File: src/rtl/idu_rename_pkg.sv
// Rename-stage constants and types shared by the free list and the rename table entries.
package idu_rename_pkg;

    localparam int unsigned PREG_NUM = 64;
    localparam int unsigned ARCH_NUM = 32;
    localparam int unsigned PREG_W   = $clog2(PREG_NUM);
    localparam int unsigned FL_DEPTH = PREG_NUM - ARCH_NUM;
    localparam int unsigned IDX_W    = $clog2(FL_DEPTH);
    localparam int unsigned PTR_W    = IDX_W + 1;

    typedef logic [PREG_W-1:0] preg_t;
    typedef logic [PTR_W-1:0]  ptr_t;

endpackage

File: src/rtl/idu_ir_freelist_if.sv
// Handshake bundle between the rename stage / retire unit and the physical-register free list.
interface idu_ir_freelist_if;

    logic                   rtu_global_flush;
    logic                   y_idu_ir_stall_ctrl;
    logic                   ir_alloc_req;
    logic                   ir_alloc_vld;
    idu_rename_pkg::preg_t  ir_alloc_preg;
    logic                   rtu_retire_alloc_vld;
    logic                   rtu_release_vld;
    idu_rename_pkg::preg_t  rtu_release_preg;
    logic                   freelist_empty;
    idu_rename_pkg::ptr_t   freelist_cnt;

    modport master (
        output rtu_global_flush, y_idu_ir_stall_ctrl, ir_alloc_req,
               rtu_retire_alloc_vld, rtu_release_vld, rtu_release_preg,
        input  ir_alloc_vld, ir_alloc_preg, freelist_empty, freelist_cnt
    );

    modport slave (
        input  rtu_global_flush, y_idu_ir_stall_ctrl, ir_alloc_req,
               rtu_retire_alloc_vld, rtu_release_vld, rtu_release_preg,
        output ir_alloc_vld, ir_alloc_preg, freelist_empty, freelist_cnt
    );

endinterface

File: src/rtl/idu_ir_freelist_ptr.sv
// Wrap-bit free-list pointer: load has priority over increment, wraps modulo 2**PTR_W.
module idu_ir_freelist_ptr
    import idu_rename_pkg::*;
#(
    parameter ptr_t RST_VAL = '0
) (
    input  logic clk,
    input  logic rst_clk,
    input  logic inc,
    input  logic load,
    input  ptr_t load_val,
    output ptr_t ptr
);

    always_ff @(posedge clk or posedge rst_clk) begin
        if (rst_clk) begin
            ptr <= RST_VAL;
        end else if (load) begin
            ptr <= load_val;
        end else if (inc) begin
            ptr <= ptr + PTR_W'(1);
        end
    end

endmodule

File: src/rtl/idu_ir_freelist.sv
// Physical-register free list: one grant per cycle from the alloc head, releases at the tail,
// and a commit pointer that lets a global flush reclaim all speculative grants at once.
module idu_ir_freelist
    import idu_rename_pkg::*;
(
    input  logic               clk,
    input  logic               rst_clk,
    idu_ir_freelist_if.slave   fl
);

    ptr_t  alloc_ptr;
    ptr_t  commit_ptr;
    ptr_t  tail_ptr;
    ptr_t  commit_nxt_c;
    ptr_t  occ_c;
    preg_t mem [FL_DEPTH];

    // Flush restores to the commit point including a retire landing this same cycle.
    assign commit_nxt_c = commit_ptr + PTR_W'(fl.rtu_retire_alloc_vld);
    assign occ_c        = tail_ptr - commit_ptr;

    assign fl.freelist_empty = (alloc_ptr == tail_ptr);
    assign fl.freelist_cnt   = tail_ptr - alloc_ptr;
    assign fl.ir_alloc_preg  = mem[alloc_ptr[IDX_W-1:0]];
    assign fl.ir_alloc_vld   = fl.ir_alloc_req & ~fl.freelist_empty
                             & ~fl.y_idu_ir_stall_ctrl & ~fl.rtu_global_flush;

    idu_ir_freelist_ptr #(.RST_VAL('0)) u_alloc_ptr (
        .clk      (clk),
        .rst_clk  (rst_clk),
        .inc      (fl.ir_alloc_vld),
        .load     (fl.rtu_global_flush),
        .load_val (commit_nxt_c),
        .ptr      (alloc_ptr)
    );

    idu_ir_freelist_ptr #(.RST_VAL('0)) u_commit_ptr (
        .clk      (clk),
        .rst_clk  (rst_clk),
        .inc      (fl.rtu_retire_alloc_vld),
        .load     (1'b0),
        .load_val ('0),
        .ptr      (commit_ptr)
    );

    // Tail starts one full lap ahead: every non-architectural preg is free at reset.
    idu_ir_freelist_ptr #(.RST_VAL(ptr_t'(FL_DEPTH))) u_tail_ptr (
        .clk      (clk),
        .rst_clk  (rst_clk),
        .inc      (fl.rtu_release_vld),
        .load     (1'b0),
        .load_val ('0),
        .ptr      (tail_ptr)
    );

    always_ff @(posedge clk or posedge rst_clk) begin
        if (rst_clk) begin
            for (int unsigned i = 0; i < FL_DEPTH; i++) begin
                mem[i] <= preg_t'(ARCH_NUM + i);
            end
        end else if (fl.rtu_release_vld) begin
            mem[tail_ptr[IDX_W-1:0]] <= fl.rtu_release_preg;
        end
    end

    // A release not paired with a retire must never push the list past FL_DEPTH entries.
    a_no_overflow: assert property (@(posedge clk) disable iff (rst_clk)
        (fl.rtu_release_vld && !fl.rtu_retire_alloc_vld) |-> (occ_c != ptr_t'(FL_DEPTH)));

    a_commit_behind_alloc: assert property (@(posedge clk) disable iff (rst_clk)
        fl.rtu_retire_alloc_vld |-> (commit_ptr != alloc_ptr));

endmodule

File: src/flat_wrapper.sv
// flat-port wrapper written by rule: the top's interface ports become plain ports
module idu_ir_freelist_flat import idu_rename_pkg::*;
  (clk, rst_clk, fl_rtu_global_flush, fl_y_idu_ir_stall_ctrl, fl_ir_alloc_req, fl_rtu_retire_alloc_vld, fl_rtu_release_vld, fl_rtu_release_preg, fl_ir_alloc_vld, fl_ir_alloc_preg, fl_freelist_empty, fl_freelist_cnt);
  idu_ir_freelist_if fl_i ();
  input  logic clk;
  input  logic rst_clk;
  input wire logic [$bits(fl_i.rtu_global_flush)-1:0] fl_rtu_global_flush;
  input wire logic [$bits(fl_i.y_idu_ir_stall_ctrl)-1:0] fl_y_idu_ir_stall_ctrl;
  input wire logic [$bits(fl_i.ir_alloc_req)-1:0] fl_ir_alloc_req;
  input wire logic [$bits(fl_i.rtu_retire_alloc_vld)-1:0] fl_rtu_retire_alloc_vld;
  input wire logic [$bits(fl_i.rtu_release_vld)-1:0] fl_rtu_release_vld;
  input wire logic [$bits(fl_i.rtu_release_preg)-1:0] fl_rtu_release_preg;
  output wire logic [$bits(fl_i.ir_alloc_vld)-1:0] fl_ir_alloc_vld;
  output wire logic [$bits(fl_i.ir_alloc_preg)-1:0] fl_ir_alloc_preg;
  output wire logic [$bits(fl_i.freelist_empty)-1:0] fl_freelist_empty;
  output wire logic [$bits(fl_i.freelist_cnt)-1:0] fl_freelist_cnt;
  assign fl_i.rtu_global_flush = fl_rtu_global_flush;
  assign fl_i.y_idu_ir_stall_ctrl = fl_y_idu_ir_stall_ctrl;
  assign fl_i.ir_alloc_req = fl_ir_alloc_req;
  assign fl_i.rtu_retire_alloc_vld = fl_rtu_retire_alloc_vld;
  assign fl_i.rtu_release_vld = fl_rtu_release_vld;
  assign fl_i.rtu_release_preg = fl_rtu_release_preg;
  assign fl_ir_alloc_vld = fl_i.ir_alloc_vld;
  assign fl_ir_alloc_preg = fl_i.ir_alloc_preg;
  assign fl_freelist_empty = fl_i.freelist_empty;
  assign fl_freelist_cnt = fl_i.freelist_cnt;
  idu_ir_freelist u_core (.clk(clk), .rst_clk(rst_clk), .fl(fl_i));
endmodule
File: config.mk
export PLATFORM = asap7
export DESIGN_NAME = idu_ir_freelist_flat
export DESIGN_NICKNAME = d
export VERILOG_FILES = /design/src/rtl/idu_rename_pkg.sv /design/src/rtl/idu_ir_freelist_if.sv /design/src/rtl/idu_ir_freelist_ptr.sv /design/src/rtl/idu_ir_freelist.sv /design/src/flat_wrapper.sv
export SDC_FILE = /design/constraint.sdc
export NUM_CORES = 1
export LEC_CHECK = 0
export BUFFER_PORTS_ARGS = -buffer_cell BUFx2_ASAP7_75t_R
export CORE_MARGIN = 2
export CORE_UTILIZATION = 60
export CORNER = TC
export CTS_CLUSTER_DIAMETER = 10
export CTS_CLUSTER_SIZE = 20
export DETAILED_ROUTE_END_ITERATION = 16
export GPL_ROUTABILITY_DRIVEN = 0
export GPL_TIMING_DRIVEN = 0
export PLACE_DENSITY = 0.84
export SLEW_MARGIN = 20
export SYNTH_ARGS = -nofsm -noshare
export SYNTH_HDL_FRONTEND = slang
export SYNTH_HIERARCHICAL = 1
export SYNTH_MINIMUM_KEEP_SIZE = 0
export SYNTH_SLANG_ARGS = --single-unit
File: constraint.sdc
# times in ps, capacitances in fF
create_clock -name clk -period 1450 [get_ports clk]
set_input_delay 362.5 -clock clk [delete_from_list [all_inputs] [get_ports clk]]
set_output_delay 362.5 -clock clk [all_outputs]
set_load 1 [all_outputs]
# Word-level counts from Yosys, hierarchy flattened
# Cells that the tools add are included.
[totals]
ff_bits = 210
inputBits = 13
output_inout_bits = 14
elab_cells = 62
[op_classes]
add_sub_neg = 5
magnitude_cmp = 3
n_eq_ne = 1
mux = 8
bitwise_logic = 8
reduce_logical = 2
[op_table]
columns = ["operator", "n"]
rows = [
  ["$bwmux 192", 1],
  ["$bmux 6 s5", 1],
  ["$demux 6 s5", 1],
  ["$mux 6", 5],
  ["$add 6x1->6 const B", 3],
  ["$ge 6x6->1 const B", 2],
  ["$not 5->6", 2],
  ["$add 6x1->6", 1],
  ["$eq 6x6->1", 1],
  ["$lt 6x1->1 const B", 1],
  ["$sub 6x6->6", 1],
  ["$and 1x1->1", 3],
  ["$not 1->1", 3],
  ["$reduce_bool 2->1", 1],
  ["$logic_and 1x1->1", 1],
]

# Longest topological paths before layout
# Gate-level depths: netlist of the first run.
[logic_depth]
depth_word = 7
ltp_mapped = 11
mapped_depth_nobuf = 8

# By module
# The synthesis of the first run kept the hierarchy.
[modules_own_cells]
columns = ["mod", "instances", "cells_per_inst", "area_each_um2"]
rows = [
  ["idu_ir_freelist", 1, 1136, 158.164],
  ["idu_ir_freelist_ptr", 3, 43, 5.847],
]

# Least setup slack after synthesis of the first run
# No wires, ideal clock.
[synth_path]
path_kind = "in2out"
from = "in fl_ir_alloc_req"
to = "out fl_ir_alloc_vld"
t_arrival_ps = 424.4
t_required_ps = 1087.5
path_slack_ps = 663.1
cell_stages = 3
path_buffers = 0
path_cell_list = "INVx1 > OR3x1 > NOR2x1"
[synth_via]
elab_chain_cells = 3
[synth_rtl]
columns = ["element", "line_no", "text"]
rows = [
  ["start, declared", "flat_wrapper.sv:9", "input wire logic [$bits(fl_i.ir_alloc_req)-1:0] fl_ir_alloc_req;"],
  ["$and 1x1->1", "idu_ir_freelist.sv:25", "assign fl.ir_alloc_vld = fl.ir_alloc_req & ~fl.freelist_empty"],
  ["$and 1x1->1 (2 in a row)", "idu_ir_freelist.sv:26", "& ~fl.y_idu_ir_stall_ctrl & ~fl.rtu_global_flush;"],
  ["end, declared", "flat_wrapper.sv:13", "output wire logic [$bits(fl_i.ir_alloc_vld)-1:0] fl_ir_alloc_vld;"],
]
# No other way between the ends.

# Final worst setup path of the first run
[layout_path]
from = "reg u_core.u_alloc_ptr.ptr[1]"
to = "out fl_ir_alloc_preg[2]"
[layout_via]
elab_chain_cells = 4
[layout_rtl]
columns = ["element", "line_no", "text"]
rows = [
  ["start, declared", "idu_ir_freelist_ptr.sv:12", "output ptr_t ptr"],
  ["start signal, assigned", "idu_ir_freelist_ptr.sv:19", "ptr <= load_val;"],
  ["start signal, assigned", "idu_ir_freelist_ptr.sv:21", "ptr <= ptr + PTR_W'(1);"],
  ["$not 5->6 (not written as such)", "idu_ir_freelist.sv:24", "assign fl.ir_alloc_preg = mem[alloc_ptr[IDX_W-1:0]];"],
  ["$bmux 6 s5", "idu_ir_freelist.sv:24", ""],
  ["$mux 6 (not written as such) (2 in a row)", "idu_ir_freelist.sv:24", ""],
  ["end, declared", "flat_wrapper.sv:14", "output wire logic [$bits(fl_i.ir_alloc_preg)-1:0] fl_ir_alloc_preg;"],
]
# No other way between the ends. The select of a mux whose other input is x is not followed.

==> impl_metrics.toml, run 1 <==
[status]
status = "completed"

[placement]
count_of_buffers_inserted_at_the_top_level_ports = 26
dp_cells = 1640
detailed_place_hpwl_mm = 3.10

[clock_network]
h_tree_levels = 1
clk_pin_slew_worst_paths_ps = 23
clk_latency_ps = 90
cts_tree = "done"
cts-hold-fix-buffers = 0
post_cts.repair.setup_buffers = 0
cts_inserted_buffers = 14
library_cell_used_as_clock_root_buffer = "BUFx4_ASAP7_75t_R"
cts_resized = 0
clock_tree.buffer_depth = 3
clock_sink_count = 210

[worst_hold_path]
hold_path_depth = 2
sink_of_the_worst_hold_path = "u_core/mem[187]"
holdCritStartpoint = "u_core/mem[187]"
worst_hold_path_type = "reg -> reg"

[timing]
setup_viol = 0
post-route-min-period_ps = 857
slew_headroom_pct = 70.1
worst_pin_slew_ps = 95.7
maxClockFrequency_mhz = 1170
timing.hold.ws_ps = 70.1
slew_violations = 0
final_min_period_over_clock_period_pct = 59.1
finalHoldViolations = 0
clock_skew_ps = 5.85
grt_setup_unrepaired = "no"

[floorplan]
core_area_um2 = 285
start_util_pct = 61.7
floorplan.rows = 62
chipWidth_um = 21.1
die_area_um2 = 446
die_height_um = 21.1
ioPinCount = 27

[synth]
netlist.top_cell.by_area = "DFFASRHQNx1_ASAP7_75t_R"
synthCells = 1265
syn-mean-instance-area_um2 = 0.139
yosysWarningCount = 36
synth_top_cell_area_share_pct = 45.3
yosysMostFrequentCell = "NAND2x1_ASAP7_75t_R"
yosys.area_share.simple_pct = 19.6
mapped_area_um2 = 176
synth_seq_area_share_pct = 45.3
netlist_top_cells_count = "252 x NAND2x1_ASAP7_75t_R, 210 x DFFASRHQNx1_ASAP7_75t_R, 203 x OA21x2_ASAP7_75t_R, 135 x INVx1_ASAP7_75t_R, 92 x OA211x2_ASAP7_75t_R"
yosys.area_share.adder_pct = 0.415
synth_xor_area_share_pct = 1.74
synth.lib_cells_used.distinct = 38
ys_top_cells_by_area = "DFFASRHQNx1_ASAP7_75t_R 45%, NAND2x1_ASAP7_75t_R 13%, OA21x2_ASAP7_75t_R 12%"
dominantRegCellSynth = "DFFASRHQNx1_ASAP7_75t_R"
synth_comb_area_leader = "compound AO/OA/AOI/OAI gates"
yosys_register_bits = 210
share_of_flip_flops_with_an_asynchronous_set_or_reset_after_synthesis_pct = 100
synth_compound_area_share_pct = 24.6

[job]
max_cap_violations = 0

[critical_path]
rr_startpoint = "u_core/u_alloc_ptr/ptr[1]"
critPathMaxStageDelay_ps = 68
cp.arrival_ps = 495
path_cells = "INVx1 > INVx1 > BUFx2 > OA211x2 > OR3x1 > AO33x2 > OR2x2 > BUFx2"
timing.rr.end = "u_core/u_alloc_ptr/ptr[5]"
path_delay_family = "buffers and inverters"
path_max_fanout = 10
critical-path-slowest-cell = "DFFASRHQNx1_ASAP7_75t_R"
reg2regPathDepth = 9
timing.critical_path.required_ps = 1088
setup.worst_path.start_class = "flip-flop"
r2r_slack_ps = 1007
worst-path-buf-inv = 4
worst_setup_path_end_kind = "output port"
timing_worst_setup_path_type = "reg -> out"

[power]
vdd.ir_drop.worst_mv = 1.20
static-leakage-power_nw = 132
total_power_uw = 706
powerDensity_nw_per_um2 = 3600

[drt]
drc = 0
drt-wirelength-per-cell_um = 2.58
number_of_routed_nets_with_antenna_violations = 0
initialDrtViolationCount = 318
vias = 13100
totalWireLength_mm = 4.29
dr.pass1.iters = 4
vias_per_cell = 7.92

[grt]
grt_pass1_wl_mm = 6.43
globalRouteTotalUtil_pct = 11.2
pin_count_of_the_biggest_net_entering_global_routing = 39
overflow = 0
grt_pass1_vias = 11600

[cells_and_area]
antenna-diode-count = 0
layout.filler_cells = 1506
postLayoutCoreUtil_pct = 68.9
post_route_cells_drive_above_1_share_pct = 34.4
fin_cells = 1659
finish.net_count = 1546
layout-area-overhead-vs-synth_pct = 11.6
final cells by class:
type                       instances  area, um^2  area share [%]
timing repair buffer              32        4.29            2.19
multi-input combinational        811        81.4            41.5
buffer                           100        8.31            4.24
sequential                       210        79.6            40.6
inverter                         139        6.18            3.15
tie                              224        9.80            4.99
tap                              124        3.62            1.84
clock inverter                     1      0.0729          0.0372
clock buffer                      18        2.86            1.46
state kept, by name, summed over array words and instances (netlist names):
register	flops
u_core/mem	192
u_core/u_alloc_ptr/ptr	6
u_core/u_commit_ptr/ptr	6
u_core/u_tail_ptr/ptr	6
metal layers:
| metal | track usage [%] | part of all wire (%) | routed length [um] |
|---|---|---|---|
| M2 | 25.6 | 30 | 1300 |
| M7 | 0 | 0 | 0 |
| M4 | 3.27 | 17 | 726 |
| M3 | 23.4 | 50 | 2140 |
| M6 | 0 | 0.070 | 3 |
| M5 | 1.98 | 2.6 | 112 |
kinds of logic (layout without fill, tap and decap cells):
family	count (synthesis)	in the layout
fa+ha+maj	5	5
simple gates	383	383
xor+xnor	19	19
flops	210	210
buf+inv	239	290
other cells	5	224
compound gates	404	404
worst min-delay path, cell delays in order, from the launching register on:
cell and delay, ps:
DFFASRHQNx1_ASAP7_75t_R 60, NAND2x1_ASAP7_75t_R 11, OA21x2_ASAP7_75t_R 16
layout by cell type, fill, tap and decap left out, drive strengths merged, types with 6 or more instances in the layout:
master     instances
AND3              12
DFFASRHQN        210
OR4                9
AO21              83
OR2               15
BUF              150
AO31               6
OA21             203
AND5               7
INV              140
NOR2              10
NAND2            252
XNOR2             13
AO33               8
XOR2               6
AND2              18
TIEHI            210
OA211             92
OR3               51
TIELO             14
power by group:
part / internal [mW] / total [mW] / switching (mW)
clock: 0.0382 / 0.0922 / 0.0539
sequential: 0.262 / 0.306 / 0.0434
combinational: 0.173 / 0.308 / 0.135
total: 0.474 / 0.706 / 0.232
how the worst max path moves through the flow:
stage	start	to	slack, ps	cells past startpoint
after detailed placement	fl_ir_alloc_req	fl_ir_alloc_vld	613	5
after global placement	rst_clk	u_core/mem[98]	-69	2
after CTS	u_core/u_alloc_ptr/ptr[1]	fl_ir_alloc_preg[4]	600	8
after floorplan	rst_clk	u_core/mem[0]	167	1
after global routing	u_core/u_alloc_ptr/ptr[1]	fl_ir_alloc_preg[3]	586	8
final	u_core/u_alloc_ptr/ptr[1]	fl_ir_alloc_preg[2]	593	8
per-stage QoR:
step | instance area [um^2] | TNS, ps | worst slack, ps
after floorplan | 185 | 0 | 167
after global placement | 191 | -6469 | -68.9
after detailed placement | 193 | 0 | 613
after CTS | 196 | 0 | 600
after global routing | 196 | 0 | 586
final | 196 | 0 | 593
No activity file was read; power rests on OpenSTA's default activity.
==> run 2, diff against run 1 <==
--- a/config.mk
+++ b/config.mk
@@ -5,6 +5,7 @@
 export SDC_FILE = /design/constraint.sdc
 export NUM_CORES = 1
 export LEC_CHECK = 0
+export ABC_AREA = 1
 export BUFFER_PORTS_ARGS = -buffer_cell BUFx2_ASAP7_75t_R
 export CORE_MARGIN = 2
 export CORE_UTILIZATION = 60
==> constraint.sdc (replaced) <==
# times in ps, capacitances in fF
create_clock -name clk -period 790 [get_ports clk]
set_input_delay 197.5 -clock clk [delete_from_list [all_inputs] [get_ports clk]]
set_output_delay 197.5 -clock clk [all_outputs]
set_load 1 [all_outputs]
==> impl_metrics.toml, run 2 <==
[status]
status = "completed"

[power]
static-leakage-power_nw = 155
powerDensity_nw_per_um2 = 5280
vdd.ir_drop.worst_mv = 1.50

[grt]
pin_count_of_the_biggest_net_entering_global_routing = 78
grt_pass1_wl_mm = 6.35
globalRouteTotalUtil_pct = 10.1
overflow = 0
grt_pass1_vias = 11900

[synth]
syn-mean-instance-area_um2 = 0.134
synth_seq_area_share_pct = 40.6
yosys_register_bits = 210
synth_xor_area_share_pct = 1.39
ys_top_cells_by_area = "DFFASRHQNx1_ASAP7_75t_R 41%, NOR2x1_ASAP7_75t_R 9.0%, NAND2x1_ASAP7_75t_R 8.9%"
synth.lib_cells_used.distinct = 39
yosysWarningCount = 36
netlist.top_cell.by_area = "DFFASRHQNx1_ASAP7_75t_R"
netlist_top_cells_count = "210 x DFFASRHQNx1_ASAP7_75t_R, 207 x INVx1_ASAP7_75t_R, 201 x NOR2x1_ASAP7_75t_R, 199 x NAND2x1_ASAP7_75t_R, 127 x AO21x1_ASAP7_75t_R"
yosys.area_share.simple_pct = 22.9
share_of_flip_flops_with_an_asynchronous_set_or_reset_after_synthesis_pct = 100
mapped_area_um2 = 196
synth_comb_area_leader = "compound AO/OA/AOI/OAI gates"
yosysMostFrequentCell = "DFFASRHQNx1_ASAP7_75t_R"
synth_top_cell_area_share_pct = 40.6
dominantRegCellSynth = "DFFASRHQNx1_ASAP7_75t_R"
synthCells = 1460
yosys.area_share.adder_pct = 0.171
synth_compound_area_share_pct = 23.3

[placement]
count_of_buffers_inserted_at_the_top_level_ports = 26
dp_cells = 1839
placement.cell_area_um2 = 213
detailed_place_hpwl_mm = 3.00

[cells_and_area]
largest_register_ff_count = 192
post_route_cells_drive_above_1_share_pct = 19.1
final_cell_mix = "210 x DFFASRHQNx1_ASAP7_75t_R, 210 x TIEHIx1_ASAP7_75t_R, 206 x INVx1_ASAP7_75t_R"
finish.net_count = 1737
largest-register = "u_core/mem"
antenna-diode-count = 0
layout-area-overhead-vs-synth_pct = 9.68
layout.cell_area.non_filler_um2 = 215
fin_cells = 1858

[clock_network]
clk_pin_slew_worst_paths_ps = 22
cts_resized = 0
clock_tree.buffer_depth = 3
clk_latency_ps = 93
cts_tree = "done"
clock_sink_count = 210
cts_inserted_buffers = 14
post_cts.repair.setup_buffers = 0
cts-hold-fix-buffers = 0
h_tree_levels = 1
library_cell_used_as_clock_root_buffer = "BUFx4_ASAP7_75t_R"

[worst_hold_path]
worst_hold_path_type = "reg -> reg"

[critical_path]
cp.arrival_ps = 420
setup.worst_path.start_class = "flip-flop"
path_max_fanout = 10
timing.critical_path.required_ps = 593
worst_setup_path_end_kind = "output port"
timing_worst_setup_path_type = "reg -> out"

[timing]
final_min_period_over_clock_period_pct = 78.1
clock_skew_ps = 6.72
finalHoldViolations = 0
worst_pin_slew_ps = 152
slew_violations = 0
grt_setup_unrepaired = "no"
post-route-min-period_ps = 617
maxClockFrequency_mhz = 1620
setup_viol = 0
slew_headroom_pct = 52.4
timing.hold.ws_ps = 69.8

[floorplan]
ioPinCount = 27
chipWidth_um = 22.1
core_area_um2 = 320
floorplan.rows = 66
die_area_um2 = 488
start_util_pct = 61.3
die_height_um = 22.1

[drt]
dr.pass1.iters = 4
drc = 0
number_of_routed_nets_with_antenna_violations = 0
totalWireLength_mm = 4.06
vias = 13300
initialDrtViolationCount = 271
drt-wirelength-per-cell_um = 2.19
vias_per_cell = 7.13

[job]
max_cap_violations = 0
-- run 2: cell count changes in the layout (fill, tap and decap cells not counted), sizes merged, moves of 80 or more --
cell and change:
AO21 +115, INV +89, OAI21 +80, AOI21 +115, OA21 -190, NOR2 +201
OA211 -92
-- run 2: metrics by stage --
step	utilization [%]	setup TNS [ps]	power, mW	worst slack [ps]
floorplan	-	0	0.904	130
global placement	66.0	-1083	0.970	-22.8
global route	67.2	0	1.17	156
CTS	67.2	0	1.13	174
finish	67.2	0	1.14	173
detailed placement	66.3	0	0.977	275
-- run 2: cell type report --
type                            count  area (um^2)
Clock inverter                      2        0.146
Fill cell                        1695          105
Tap cell                          132         3.85
Buffer                             96         12.1
Sequential cell                   210         79.6
Tie cell                          224         9.80
Timing Repair Buffer               28         2.77
Inverter                          227         10.6
Multi-Input combinational cell    922         93.9
Clock buffer                       17         2.55
-- run 2: where the power goes --
group | internal (mW) | switching, mW
Combinational | 0.208 | 0.311
Clock | 0.0624 | 0.0994
Sequential | 0.418 | 0.0376
Total | 0.688 | 0.448
-- run 2: per-layer routing --
layer  routed length (um)  track usage, %  up-vias
M1                      -               -     4827
M2                   1350            23.7     7396
M3                   2060            21.4      991
M4                    600            2.86       40
M5                     43           0.930        0
M6                      0               0        0
M7                      0               0        -
-- run 2: cells by family (layout without fill, tap and decap cells) --
family / after synthesis / after routing
buf+inv: 323 / 370
compound gates: 430 / 430
other cells: 5 / 224
flops: 210 / 210
simple gates: 473 / 473
xor+xnor: 17 / 17
fa+ha+maj: 2 / 2
-- run 2: path summary, 6_finish.rpt --
kind,slack [ps],startpoint,end,depth (start not counted)
max reg2reg,444,u_core/u_tail_ptr/ptr[4],u_core/u_alloc_ptr/ptr[0],10
min in group asynchronous,127,rst_clk,u_core/u_alloc_ptr/ptr[0],2
min,70,u_core/mem[157],u_core/mem[157],2
max,173,u_core/u_alloc_ptr/ptr[0],fl_freelist_cnt[4],9
min reg2reg,70,u_core/mem[157],u_core/mem[157],2
max in group asynchronous,497,rst_clk,u_core/mem[175],3
-- run 2: worst max-delay path: stages (launching register included) --
cell                     delay (ps)
DFFASRHQNx1_ASAP7_75t_R          77
INVx1_ASAP7_75t_R                37
INVx2_ASAP7_75t_R                22
BUFx6f_ASAP7_75t_R               31
NOR2x1_ASAP7_75t_R               23
FAx1_ASAP7_75t_R                 31
NAND2x1_ASAP7_75t_R              21
AO22x1_ASAP7_75t_R               27
XNOR2x2_ASAP7_75t_R              36
BUFx2_ASAP7_75t_R                20
==> run 3, diff against run 2 <==
--- a/config.mk
+++ b/config.mk
@@ -8,7 +8,7 @@
 export ABC_AREA = 1
 export BUFFER_PORTS_ARGS = -buffer_cell BUFx2_ASAP7_75t_R
 export CORE_MARGIN = 2
-export CORE_UTILIZATION = 60
+export CORE_UTILIZATION = 57
 export CORNER = TC
 export CTS_CLUSTER_DIAMETER = 10
 export CTS_CLUSTER_SIZE = 20
==> constraint.sdc (replaced) <==
# times in ps, capacitances in fF
create_clock -name clk -period 565 [get_ports clk]
set_input_delay 141.25 -clock clk [delete_from_list [all_inputs] [get_ports clk]]
set_output_delay 141.25 -clock clk [all_outputs]
set_load 1 [all_outputs]
==> impl_metrics.toml, run 3 (same netlist as run 2, synthesis figures left out) <==
[status]
status = "completed"

[critical_path]
critical-path-slowest-cell = "DFFASRHQNx1_ASAP7_75t_R"
worst_setup_path_end_kind = "output port"
path_max_fanout = 10
critPathMaxStageDelay_ps = 79
timing.critical_path.required_ps = 424
path_delay_family = "buffers and inverters"
setup.worst_path.start_class = "flip-flop"
path_cells = "INVx2 > INVx2 > BUFx6f > NOR2x1 > FAx1 > NAND2x1 > AO22x1 > XNOR2x2 > BUFx2"
timing_worst_setup_path_type = "reg -> out"
critical_path.most_common_cell = "INVx2_ASAP7_75t_R"
cp.arrival_ps = 408
worst-path-buf-inv = 4

[floorplan]
floorplan.rows = 68
ioPinCount = 27
start_util_pct = 57.9
die_height_um = 22.6
chipWidth_um = 22.6
die_area_um2 = 509
core_area_um2 = 339

[grt]
pin_count_of_the_biggest_net_entering_global_routing = 71
gr-usage-m3_pct = 20.0
grt_pass1_wl_mm = 6.31
globalRouteTotalUtil_pct = 9.63
gr-usage-m2_pct = 23.6
grt-busiest-layer = "M2"
overflow = 0
use_m4_pct = 1.89
grt_pass1_vias = 11700

[drt]
initialDrtViolationCount = 303
vias_per_cell = 7.03
drc = 0
dr.pass1.iters = 4
number_of_routed_nets_with_antenna_violations = 0
drt-wirelength-per-cell_um = 2.19
totalWireLength_mm = 4.07
vias = 13100

[cells_and_area]
postLayoutCoreUtil_pct = 63.7
largest_register_ff_count = 192
layout-area-overhead-vs-synth_pct = 9.97
finish.net_count = 1738
layout.filler_cells = 1734
largest-register = "u_core/mem"
antenna-diode-count = 0
final_cell_mix = "210 x DFFASRHQNx1_ASAP7_75t_R, 210 x TIEHIx1_ASAP7_75t_R, 204 x INVx1_ASAP7_75t_R"
post_route_cells_drive_above_1_share_pct = 19.3

[timing]
clock_skew_ps = 6.95
slew_headroom_pct = 65.5
grt_setup_unrepaired = "yes"
timing.hold.ws_ps = 68.7
worst_pin_slew_ps = 110
setup_viol = 0
post-route-min-period_ps = 549
final_min_period_over_clock_period_pct = 97.3
maxClockFrequency_mhz = 1820
finalHoldViolations = 0
slew_violations = 0

[job]
max_cap_violations = 0

[clock_network]
h_tree_levels = 1
clk_latency_ps = 92
clk_pin_slew_worst_paths_ps = 24
cts_tree = "done"
clock_sink_count = 210
clock_tree.buffer_depth = 3
cts_inserted_buffers = 14
library_cell_used_as_clock_root_buffer = "BUFx4_ASAP7_75t_R"
cts-hold-fix-buffers = 0

[power]
vdd.ir_drop.worst_mv = 2.42
static-leakage-power_nw = 155
powerDensity_nw_per_um2 = 7370
total_power_mw = 1.59

[placement]
detailed_place_hpwl_mm = 3.00
count_of_buffers_inserted_at_the_top_level_ports = 26

[worst_hold_path]
worst_hold_path_type = "in -> async"
[run 3: what timing repair did]
| item | CTS | global route |
|---|---|---|
| resized for setup | 0 | 2 |
| hold endpoints to repair | 0 | 0 |
| endpoints found under the setup margin | 0 | 7 |
| setup buffers | 0 | 0 |
[run 3: path summary, 6_finish.rpt]
check | startpoint | to | slack [ps] | cells after the start
worst max-delay path | u_core/u_alloc_ptr/ptr[0] | fl_freelist_cnt[4] | 16 | 9
max in group asynchronous | rst_clk | u_core/mem[132] | 305 | 4
min in group clk | u_core/mem[184] | u_core/mem[184] | 69 | 2
worst min-delay path | rst_clk | u_core/mem[6] | 69 | 2
worst min register to register | u_core/mem[184] | u_core/mem[184] | 69 | 2
worst max register to register | u_core/u_alloc_ptr/ptr[4] | u_core/u_alloc_ptr/ptr[0] | 227 | 11
[run 3: layout make-up]
type | count | area [um^2] | share of cell area (%)
flip-flops and latches | 210 | 79.6 | 36.9
clock buffers | 17 | 2.55 | 1.18
multi-input cells | 922 | 93.9 | 43.5
inverters | 227 | 10.6 | 4.91
repair buffers | 29 | 3.21 | 1.49
clock inverters | 2 | 0.146 | 0.0675
tie cells | 224 | 9.80 | 4.54
plain buffers | 96 | 12.1 | 5.63
well taps | 136 | 3.97 | 1.84
[run 3: power by group]
group          total, mW  leakage (nW)  internal, mW  switching [mW]
clock              0.228          3.51        0.0874           0.140
sequential         0.636          34.1         0.584          0.0526
combinational      0.727           118         0.292           0.434
total               1.59           155         0.963           0.627
[run 3: metrics by stage]
step                      setup slack, ps  cell area (um^2)  TNS (ps)  instances
after floorplan                       114               206         0       1679
after global placement              -21.6               212     -1112       1841
after detailed placement              103               213         0       1844
after CTS                            1.23               216         0       1863
after global routing               -0.922               216    -0.922       1863
final                                15.5               216         0       1863
[run 3: routing by layer]
layer  up-vias  wire length, um
M2        7275             1420
M1        4829                -
M6           0                0
M4          49              534
M5           2               64
M7           -                0
M3         948             2050
[run 3: worst register-to-register path, delay by kind of cell, from the launching register on]
| kind | cells | stage delay (ps) |
|---|---|---|
| AOI/OAI and AO/OA | 2 | 45 |
| buffers and inverters | 3 | 69 |
| DFF | 1 | 74 |
| and+or+nand+nor | 6 | 136 |
